--- src/rtl/event_logger.sv ---
// Multi-channel signal-event logger: per-channel edge/change detection, timestamped
// records in a show-ahead FIFO. Define EVLOG_DROP_CNT_EN to add the drop_cnt output.
module event_logger #(
    parameter int CHANNELS = 4,
    parameter int WIDTH    = 2,
    parameter int DEPTH    = 8,
    parameter int TS_WIDTH = 16,
    localparam int CIDW    = (CHANNELS > 1) ? $clog2(CHANNELS) : 1,
    localparam int CNTW    = $clog2(DEPTH) + 1
) (
    input  logic                      clk,
    input  logic                      rst_n,
    input  logic [CHANNELS*WIDTH-1:0] sig_in,
    input  logic [2*CHANNELS-1:0]     mode,
    output logic                      ev_valid,
    input  logic                      ev_ready,
    output logic [TS_WIDTH-1:0]       ev_ts,
    output logic [CIDW-1:0]           ev_chan,
    output logic [WIDTH-1:0]          ev_value,
    output logic                      overflow,
    input  logic                      clr_ovf,
    output logic [CNTW-1:0]           ev_count
`ifdef EVLOG_DROP_CNT_EN
    ,
    output logic [15:0]               drop_cnt
`endif
);

    localparam int PTRW = $clog2(DEPTH);

    typedef struct packed {
        logic [TS_WIDTH-1:0] ts;
        logic [CIDW-1:0]     chan;
        logic [WIDTH-1:0]    value;
    } rec_t;

    logic [TS_WIDTH-1:0]       ts_q, ts_d;
    logic [CHANNELS*WIDTH-1:0] prev_q, prev_d;
    logic                      primed_q, primed_d;
    logic [CHANNELS-1:0]       pend_vld_q, pend_vld_d;
    logic [TS_WIDTH-1:0]       pend_ts_q [CHANNELS];
    logic [TS_WIDTH-1:0]       pend_ts_d [CHANNELS];
    logic [WIDTH-1:0]          pend_val_q [CHANNELS];
    logic [WIDTH-1:0]          pend_val_d [CHANNELS];
    rec_t                      mem_q [DEPTH];
    rec_t                      mem_d [DEPTH];
    logic [PTRW-1:0]           rd_ptr_q, rd_ptr_d;
    logic [PTRW-1:0]           wr_ptr_q, wr_ptr_d;
    logic [CNTW-1:0]           count_q, count_d;
    logic                      ovf_q, ovf_d;

    logic [CHANNELS-1:0] hit;
    logic [CHANNELS-1:0] grant;
    logic [CHANNELS-1:0] drop;
    logic                found;
    logic                fifo_full;
    logic                fifo_empty;
    logic                pop;
    logic                push;
    logic                can_push;
    rec_t                push_rec;
    rec_t                head;

    assign fifo_full  = (count_q == CNTW'(DEPTH));
    assign fifo_empty = (count_q == '0);
    assign pop        = !fifo_empty && ev_ready;
    assign can_push   = !fifo_full || pop;

    always_comb begin
        hit = '0;
        if (primed_q) begin
            for (int i = 0; i < CHANNELS; i++) begin
                case (mode[2*i +: 2])
                    2'b01:   hit[i] = !prev_q[i*WIDTH] && sig_in[i*WIDTH];
                    2'b10:   hit[i] = prev_q[i*WIDTH] && !sig_in[i*WIDTH];
                    2'b11:   hit[i] = (sig_in[i*WIDTH +: WIDTH] != prev_q[i*WIDTH +: WIDTH]);
                    default: hit[i] = 1'b0;
                endcase
            end
        end
    end

    // Fixed-priority grant: the lowest-numbered pending channel drains first.
    always_comb begin
        grant    = '0;
        found    = 1'b0;
        push_rec = '0;
        for (int i = 0; i < CHANNELS; i++) begin
            if (can_push && pend_vld_q[i] && !found) begin
                found          = 1'b1;
                grant[i]       = 1'b1;
                push_rec.ts    = pend_ts_q[i];
                push_rec.chan  = CIDW'(i);
                push_rec.value = pend_val_q[i];
            end
        end
        push = found;
    end

    // A slot emptied by this edge's grant can take a new hit immediately.
    always_comb begin
        pend_vld_d = pend_vld_q;
        pend_ts_d  = pend_ts_q;
        pend_val_d = pend_val_q;
        drop       = '0;
        for (int i = 0; i < CHANNELS; i++) begin
            pend_vld_d[i] = pend_vld_q[i] && !grant[i];
            if (hit[i]) begin
                if (pend_vld_q[i] && !grant[i]) begin
                    drop[i] = 1'b1;
                end else begin
                    pend_vld_d[i] = 1'b1;
                    pend_ts_d[i]  = ts_q;
                    pend_val_d[i] = sig_in[i*WIDTH +: WIDTH];
                end
            end
        end
    end

    always_comb begin
        mem_d    = mem_q;
        wr_ptr_d = wr_ptr_q;
        rd_ptr_d = rd_ptr_q;
        if (push) begin
            mem_d[wr_ptr_q] = push_rec;
            wr_ptr_d        = wr_ptr_q + PTRW'(1);
        end
        if (pop) begin
            rd_ptr_d = rd_ptr_q + PTRW'(1);
        end
        count_d  = count_q + CNTW'(push) - CNTW'(pop);
        ovf_d    = (ovf_q && !clr_ovf) || (|drop);
        ts_d     = ts_q + TS_WIDTH'(1);
        prev_d   = sig_in;
        primed_d = 1'b1;
    end

    always_ff @(posedge clk) begin
        if (!rst_n) begin
            ts_q       <= '0;
            prev_q     <= '0;
            primed_q   <= 1'b0;
            pend_vld_q <= '0;
            pend_ts_q  <= '{default: '0};
            pend_val_q <= '{default: '0};
            rd_ptr_q   <= '0;
            wr_ptr_q   <= '0;
            count_q    <= '0;
            ovf_q      <= 1'b0;
        end else begin
            ts_q       <= ts_d;
            prev_q     <= prev_d;
            primed_q   <= primed_d;
            pend_vld_q <= pend_vld_d;
            pend_ts_q  <= pend_ts_d;
            pend_val_q <= pend_val_d;
            mem_q      <= mem_d;
            rd_ptr_q   <= rd_ptr_d;
            wr_ptr_q   <= wr_ptr_d;
            count_q    <= count_d;
            ovf_q      <= ovf_d;
        end
    end

`ifdef EVLOG_DROP_CNT_EN
    logic [15:0] drop_cnt_q, drop_cnt_d;
    logic [16:0] drop_sum;

    // A same-edge clear restarts from zero before adding this edge's drops.
    always_comb begin
        drop_sum = clr_ovf ? 17'd0 : {1'b0, drop_cnt_q};
        for (int i = 0; i < CHANNELS; i++) begin
            drop_sum = drop_sum + 17'(drop[i]);
        end
        drop_cnt_d = (drop_sum > 17'h0FFFF) ? 16'hFFFF : drop_sum[15:0];
    end

    always_ff @(posedge clk) begin
        if (!rst_n) begin
            drop_cnt_q <= '0;
        end else begin
            drop_cnt_q <= drop_cnt_d;
        end
    end

    assign drop_cnt = drop_cnt_q;
`endif

    assign head     = mem_q[rd_ptr_q];
    assign ev_valid = !fifo_empty;
    assign ev_ts    = ev_valid ? head.ts    : '0;
    assign ev_chan  = ev_valid ? head.chan  : '0;
    assign ev_value = ev_valid ? head.value : '0;
    assign overflow = ovf_q;
    assign ev_count = count_q;

endmodule
--- config.mk ---
export PLATFORM = asap7
export DESIGN_NAME = event_logger
export DESIGN_NICKNAME = d
export VERILOG_FILES = /design/src/rtl/event_logger.sv
export SDC_FILE = /design/constraint.sdc
export NUM_CORES = 1
export LEC_CHECK = 0
export BUFFER_PORTS_ARGS = -buffer_cell BUFx2_ASAP7_75t_R
export CORE_MARGIN = 1
export CORE_UTILIZATION = 45
export CORNER = TC
export CTS_BUF_LIST = BUFx16f_ASAP7_75t_R
export CTS_CLUSTER_DIAMETER = 10
export DETAILED_ROUTE_END_ITERATION = 16
export PLACE_DENSITY = 0.63
export SLEW_MARGIN = 20
export SYNTH_ARGS = -nofsm -noshare
export SYNTH_HDL_FRONTEND = slang
export SYNTH_SLANG_ARGS = --single-unit
--- constraint.sdc ---
# times in ps, capacitances in fF
create_clock -name clk -period 410 [get_ports clk]
set_input_delay 20.5 -clock clk [delete_from_list [all_inputs] [get_ports clk]]
set_output_delay 20.5 -clock clk [all_outputs]
set_load 2 [all_outputs]
==> results.md, run 1 <==
| Item | Value | Unit |
|---|---|---|
| Run status | finished, final reports clean | - |
| Buffering stage count on the worst path with inverters included | 2 | - |
| Cells resized by post-CTS repair | 0 | - |
| Path type of the worst min-delay path | in -> reg | - |
| Worst Skew | 6.76 | ps |
| Timing-limited maximum frequency | 2470 | MHz |
| Portion of the post-synthesis area used by sequential elements | 42.4 | % |
| Worst hold margin | 6.53 | ps |
| Critical path class | reg -> out | - |
| Via count of the routed design | 12.2k | - |
| Flip-flop and latch count after synthesis | 272 | - |
| Max-capacitance violation count | 0 | - |
| Syn Inst Count | 1501 | - |
| Global-route congestion overflow total | 0 | - |
| Final critical delay including setup and external delays | 405 | ps |
| Average routed wire per standard cell | 2.09 | um |
| Measured slew at the worst slew-check pin | 209 | ps |
| Internal power contribution | 1.88 | mW |
| Crit path capture type | output port | - |
| Dominant delay contributor by cell family on the critical path | simple AND/OR/NAND/NOR gates | - |
| Count of final max-slew check failures | 0 | - |
| Power share of the sequential group | 43.1 | % |
| Maximum ir drop on the vdd rail | 0.00464 | V |
| Fraction of final layout cells sized beyond drive strength 1 | 33.5 | % |
| Share of the synthesized area in the top cell type | 42.4 | % |
| Number of buffers created by CTS | 16 | - |
| Clock tree from TritonCTS | built | - |
| Final setup vio count | 0 | - |
| Layout-stage area growth over the synthesis result | 5.22 | % |
| Largest cells by area after synthesis | DFFHQNx1, NAND2x1, OA21x2 | - |
| Fillers | 2167 | - |
| Clock-pin slew reported for the worst setup and hold paths after clock tree synthesis | 15 | ps |
| DR iter-0 viols | 284 | - |
| Standard-cell rows | 75 | - |
| Reg-to-reg slack, setup | 45 | ps |
| List of cells traversed by the critical path | BUFx10 > NAND2x1 > OA211x2 > OR3x1 > AND3x1 > BUFx2 | - |
| Yosys synthesis warning count | 1 | - |
| Number of distinct library cells after synthesis | 25 | - |
| CTS H-tree lvls | 1 | - |
| Number of hold buffers added after CTS | 19 | - |
| Number of global-route vias before repair | 10.8k | - |
| Post-synth top area cell | DFFHQNx1 | - |
| Pin count of the biggest net entering global routing | 110 | - |
| Required time of the critical path | 390 | ps |
| Placer's final routability congestion estimate | 0.539 | - |
| Total area of multi-input combinational cells | 91.3 | um^2 |
| Type of origin of the critical path | flip-flop | - |
| Relative contribution of combinational cells to total power | 34.5 | % |
| First-pass GRT wire length | 5.51 | mm |
| Number of vias per cell after detailed routing | 7.39 | - |
| Core area | 412 | um^2 |
| Final wirelength | 3.45 | mm |
| Max stage delay on crit path | 73 | ps |
| Worst setup slack after layout | 4.74 | ps |
| Leak pwr | 179 | nW |
| CP Data Arrival Time | 385 | ps |
| Final nets | 1511 | - |
| Synthesized area divided by synthesized cell count | 0.125 | um^2 |
| Power density over cell area | 13700 | nW/um^2 |
| Clk Latency, worst-skew pair | 70 | ps |
| Cell Area, Synth | 187 | um^2 |
| Initial core utilization | 45.4 | % |
| Diode count | 0 | - |
| Final period util | 98.8 | % |
| Total area of sequential cells | 79.3 | um^2 |
| Switching Fraction | 30.2 | % |
| Port Buffer Count | 45 | - |
| Clock tree root driver cell | BUFx16f | - |
| DRC Markers | 0 | - |
| Most frequent standard cell in the layout excluding fill and tap cells | NAND2x1 | - |
| Num ports | 46 | - |
| Maximum fanout encountered on the critical timing path | 96 | - |
| Combined global-route utilization of all metal layers | 8.17 | % |
| Pre-CTS WS | 50.3 | ps |
| Area enclosed by the die boundary | 501 | um^2 |
| Sum Neg Setup Slack | 0 | ps |
| Setup repair after global routing missed its margin | false | - |
| Max clock buf depth | 3 | - |
| Switch Pwr | 0.814 | mW |
| CTS sink count | 272 | - |
| Share of power burned in the clock network | 22.4 | % |
| # Post-CTS Setup Buffers | 0 | - |
| Post-synthesis net count | 1522 | - |
| Detailed placer's ending HPWL | 2.14 | mm |
| CP max-delay cell | DFFHQNx3 | - |
| Number of nets with antenna violations after routing | 0 | - |
| Top library cells by usage in the layout, fill and taps aside | NAND2x1, DFFHQNx1, OA21x2 | - |
| Tightest slew margin relative to the limit | 34.6 | % |
| Final number of hold-violating endpoints | 0 | - |
| Detailed-routing iteration count for the pre-antenna-repair pass | 6 | - |
| Chip height | 22.4 | um |
| Die width | 22.4 | um |
[state kept, by name (all words and copies together) (netlist names)]
register and cells:
pend_val_q 8, ev_count 4, rd_ptr_q 3, primed_q 1, ts_q 16, pend_vld_q 4
wr_ptr_q 3, mem_q 160, pend_ts_q 64, overflow 1, prev_q 8
[per-layer routing]
metal / vias to the layer above / GRT usage, % / wire length (um)
M2: 6795 / 21.7 / 1590
M5: 0 / 1.18 / 67
M3: 415 / 15.9 / 1610
M4: 57 / 1.05 / 182
M7: - / 0 / 0
M1: 4920 / - / -
M6: 0 / 0 / 0
[cell families after synthesis]
logic type                 share of synthesized area, %
DFF                                                42.4
xor gates and xnor gates                           1.20
adders and majority gates                         0.109
buffers and inverters                              8.80
AOI/OAI and AO/OA                                  22.7
and+or+nand+nor                                    24.8
[final timing paths]
| check | end | cells past startpoint | start |
|---|---|---|---|
| min reg2reg | mem_q[49] | 2 | mem_q[49] |
| min | rd_ptr_q[0] | 3 | rst_n |
| max reg2reg | mem_q[96] | 6 | ev_count[2] |
| max | ev_ts[7] | 6 | rd_ptr_q[0] |
[cell type report]
cell class | count | share of cell area (%)
inverters | 171 | 3.80
clock buffers | 19 | 3.10
well taps | 150 | 2.22
repair buffers | 93 | 3.92
multi-input cells | 936 | 46.4
clock inverters | 9 | 0.267
flip-flops and latches | 272 | 40.3
[stage by stage]
stage	util (%)	cells	area (um^2)	total power [mW]
2_1_floorplan	-	1501	187	1.98
3_3_place_gp	45.8	1603	189	2.11
3_5_place_dp	45.8	1603	189	2.12
4_1_cts	47.8	1650	197	2.71
5_1_grt	47.8	1650	197	2.79
6_report	47.8	1650	197	2.69
[power groups by stage]
stage	combinational [mW]	clock [mW]	sequential, mW
finish	0.930	0.603	1.16
global route	0.983	0.632	1.17
CTS	0.938	0.611	1.16
detailed placement	0.932	0	1.19
global placement	0.926	0	1.19
floorplan	0.801	0	1.18
[cells in the mapped netlist, drive strengths merged]
| library cell | number |
|---|---|
| NAND3 | 1 |
| AO32 | 18 |
| AND3 | 45 |
| XOR2 | 3 |
| NAND2 | 326 |
| DFFHQN | 272 |
| OAI21 | 3 |
| AO221 | 4 |
| OR5 | 4 |
| OA21 | 175 |
| FA | 1 |
| OR4 | 10 |
| AND2 | 33 |
| NOR2 | 48 |
| AO22 | 2 |
| OR3 | 50 |
| AND4 | 3 |
| INV | 171 |
| BUF | 122 |
| AO21 | 39 |
| OA211 | 152 |
| AOI21 | 1 |
| XNOR2 | 11 |
| OR2 | 7 |
[tightest hold or removal path, delay by kind of cell]
| kind | cells | cell delay (ps) |
|---|---|---|
| buffers and inverters | 2 | 41 |
| AND/OR/NAND/NOR | 1 | 26 |
(Power assumes the default switching activity.)
==> run 2, diff against run 1 <==
--- a/config.mk
+++ b/config.mk
@@ -6,6 +6,7 @@
 export NUM_CORES = 1
 export LEC_CHECK = 0
 export BUFFER_PORTS_ARGS = -buffer_cell BUFx2_ASAP7_75t_R
+export CORE_ASPECT_RATIO = 1.75
 export CORE_MARGIN = 1
 export CORE_UTILIZATION = 45
 export CORNER = TC
==> results.md, run 2 (same netlist as run 1, synthesis figures left out) <==
| Item | Value | Unit | vs previous |
|---|---|---|---|
| Max stage delay on crit path | 98 | ps | +25 ps |
| Detailed placer's ending HPWL | 2.33 | mm | +9.2% |
| Type of origin of the critical path | flip-flop | - |  |
| Crit path capture type | output port | - |  |
| Combined global-route utilization of all metal layers | 8.52 | % | +0.35 points |
| Core occupancy in the finished layout | 48.4 | % | +0.61 points |
| Leak pwr | 178 | nW | -0.17% |
| Final setup vio count | 0 | - | unchanged |
| Global-route congestion overflow total | 0 | - | unchanged |
| Detailed-routed wire length on M3 | 1.89 | mm | +17% |
| Most frequent standard cell in the layout excluding fill and tap cells | NAND2x1 | - |  |
| DRC Markers | 0 | - | unchanged |
| Count of final max-slew check failures | 0 | - | unchanged |
| Max FFs per register | 160 | - | unchanged |
| Final number of hold-violating endpoints | 0 | - | unchanged |
| CP max-delay cell | DFFHQNx3 | - |  |
| Max clock buf depth | 3 | - | unchanged |
| List of cells traversed by the critical path | BUFx3 > NAND2x1 > OA211x2 > OR3x1 > AND3x1 > BUFx2 | - |  |
| Reg-to-reg slack, setup | 38 | ps | -7 ps |
| Buffering stage count on the worst path with inverters included | 2 | - | unchanged |
| Worst hold margin | 2.71 | ps | -3.82 ps |
| Area enclosed by the die boundary | 505 | um^2 | +0.64% |
| Sum Neg Setup Slack | 0 | ps | unchanged |
| Setup repair after global routing missed its margin | false | - |  |
| Clk Latency, worst-skew pair | 70 | ps | about the same |
| Die width | 17.4 | um | -22% |
| Detailed-routing iteration count for the pre-antenna-repair pass | 4 | - | -2 |
| Worst Skew | 7.65 | ps | +0.894 ps |
| DR iter-0 viols | 321 | - | +13% |
| Clock-pin slew reported for the worst setup and hold paths after clock tree synthesis | 18 | ps | +3 ps |
| Chip height | 29.0 | um | +29% |
| Fraction of final layout cells sized beyond drive strength 1 | 33.6 | % | +0.13 points |
| Port Buffer Count | 45 | - | unchanged |
| Top library cells by usage in the layout, fill and taps aside | NAND2x1, DFFHQNx1, OA21x2 | - |  |
| M2 WL | 1.45 | mm | -8.9% |
| Largest registers in the final layout | mem_q (160), pend_ts_q (64), ts_q (16) | - |  |
| Num ports | 46 | - | unchanged |
| Timing-limited maximum frequency | 2530 | MHz | +2.4% |
| Register containing the most flip-flops in the final layout | mem_q | - |  |
| Path type of the worst min-delay path | in -> reg | - |  |
| Final critical delay including setup and external delays | 396 | ps | -9.32 ps |
| Cells resized by post-CTS repair | 0 | - | unchanged |
| CTS sink count | 272 | - | unchanged |
| Core area | 410 | um^2 | -0.56% |
| Number of global-route vias before repair | 10.9k | - | +0.78% |
| Power density over cell area | 13300 | nW/um^2 | -2.6% |
| Initial core utilization | 45.6 | % | +0.26 points |
| Final nets | 1517 | - | +0.40% |
| Clock tree from TritonCTS | built | - |  |
| First-pass GRT wire length | 5.63 | mm | +2.0% |
| Pre-CTS WS | 49.7 | ps | -0.630 ps |
| Gr busiest metal | M2 | - |  |
| Diode count | 0 | - | unchanged |
| Maximum fanout encountered on the critical timing path | 35 | - | -64% |
| M4 WL | 192 | um | +5.5% |
| Dominant delay contributor by cell family on the critical path | flip-flops | - |  |
| Run status | finished, final reports clean | - |  |
| Final wirelength | 3.59 | mm | +4.1% |
| Clock tree root driver cell | BUFx16f | - |  |
| Worst setup slack after layout | 14.1 | ps | +9.32 ps |
| Max-capacitance violation count | 0 | - | unchanged |
| Number of vias per cell after detailed routing | 7.10 | - | -3.9% |
| M3 track utilization from global routing | 19.1 | % | +3.2 points |
| Number of buffers created by CTS | 15 | - | -1 |
| Standard-cell rows | 99 | - | +32% |
| Number of nets with antenna violations after routing | 0 | - | unchanged |
| Via count of the routed design | 12.1k | - | -0.97% |
| Measured slew at the worst slew-check pin | 194 | ps | -15.6 ps |
| Maximum ir drop on the vdd rail | 0.00651 | V | +40% |
| CP Data Arrival Time | 375 | ps | -9 ps |
| Pin count of the biggest net entering global routing | 107 | - | -2.7% |
| GRT M2 Usage | 19.5 | % | -2.2 points |
| Critical path class | reg -> out | - |  |
| CTS H-tree lvls | 1 | - | unchanged |
| Final period util | 96.6 | % | -2.3 points |
| GR Util M4 | 0.971 | % | -0.076 points |
| Placer's final routability congestion estimate | 0.543 | - | +0.80% |
| Required time of the critical path | 390 | ps | about the same |
| Average routed wire per standard cell | 2.11 | um | +1.0% |
| Tightest slew margin relative to the limit | 39.5 | % | +4.9 points |
| Layout-stage area growth over the synthesis result | 5.97 | % |  |
[run 2: changes by cell type in the layout (fill, tap and decap cells not counted), sizes merged]
cell | previous run | this run
INV | 180 | 179
CKINVDC | 0 | 1
BUF | 112 | 115
[run 2: worst register-to-register path: stages (launching register included)]
cell and delay (ps):
DFFHQNx1 75, AND3x1 42, AO21x1 55, OR5x1 55, BUFx3 47, NAND2x1 60, OA21x2 26
[run 2: area by class of cell]
class                           instances  area [um^2]
Inverter                              171         7.48
Multi-Input combinational cell        936         91.3
Timing Repair Buffer                  100         8.69
Clock inverter                          9        0.846
Fill cell                            2171          212
Sequential cell                       272         79.3
Clock buffer                           15         4.81
Tap cell                              198         5.77
[run 2: final timing paths]
kind              cells after the start         from           to
hold reg to reg                       2    mem_q[93]    mem_q[93]
hold / removal                        3        rst_n  wr_ptr_q[0]
setup / recovery                      6  rd_ptr_q[0]    ev_ts[13]
setup reg to reg                      6  ev_count[2]    mem_q[92]
[run 2: power breakdown]
group	leakage [nW]	switching (mW)	total, mW	internal (mW)
combinational	109	0.427	0.940	0.513
sequential	60.9	0.124	1.17	1.04
clock	8.31	0.274	0.536	0.262
total	178	0.825	2.64	1.82
[run 2: stage by stage]
stage	cells	power, mW	cell area [um^2]
final	1701	2.64	198
after global routing	1701	2.73	198
after CTS	1699	2.66	198
after detailed placement	1656	2.14	191
after global placement	1656	2.14	191
after floorplan	1501	1.98	187
[run 2: what timing repair did]
action                    in CTS  in global routing
hold buffers                  19                  0
hold endpoints to repair      18                  0
setup buffers                  0                  0
[run 2: layer usage]
layer	vias up	share of wire, %
M7	-	0
M6	0	0
M5	0	1.7
M4	40	5.3
M3	424	53
M2	6676	40
M1	4929	-
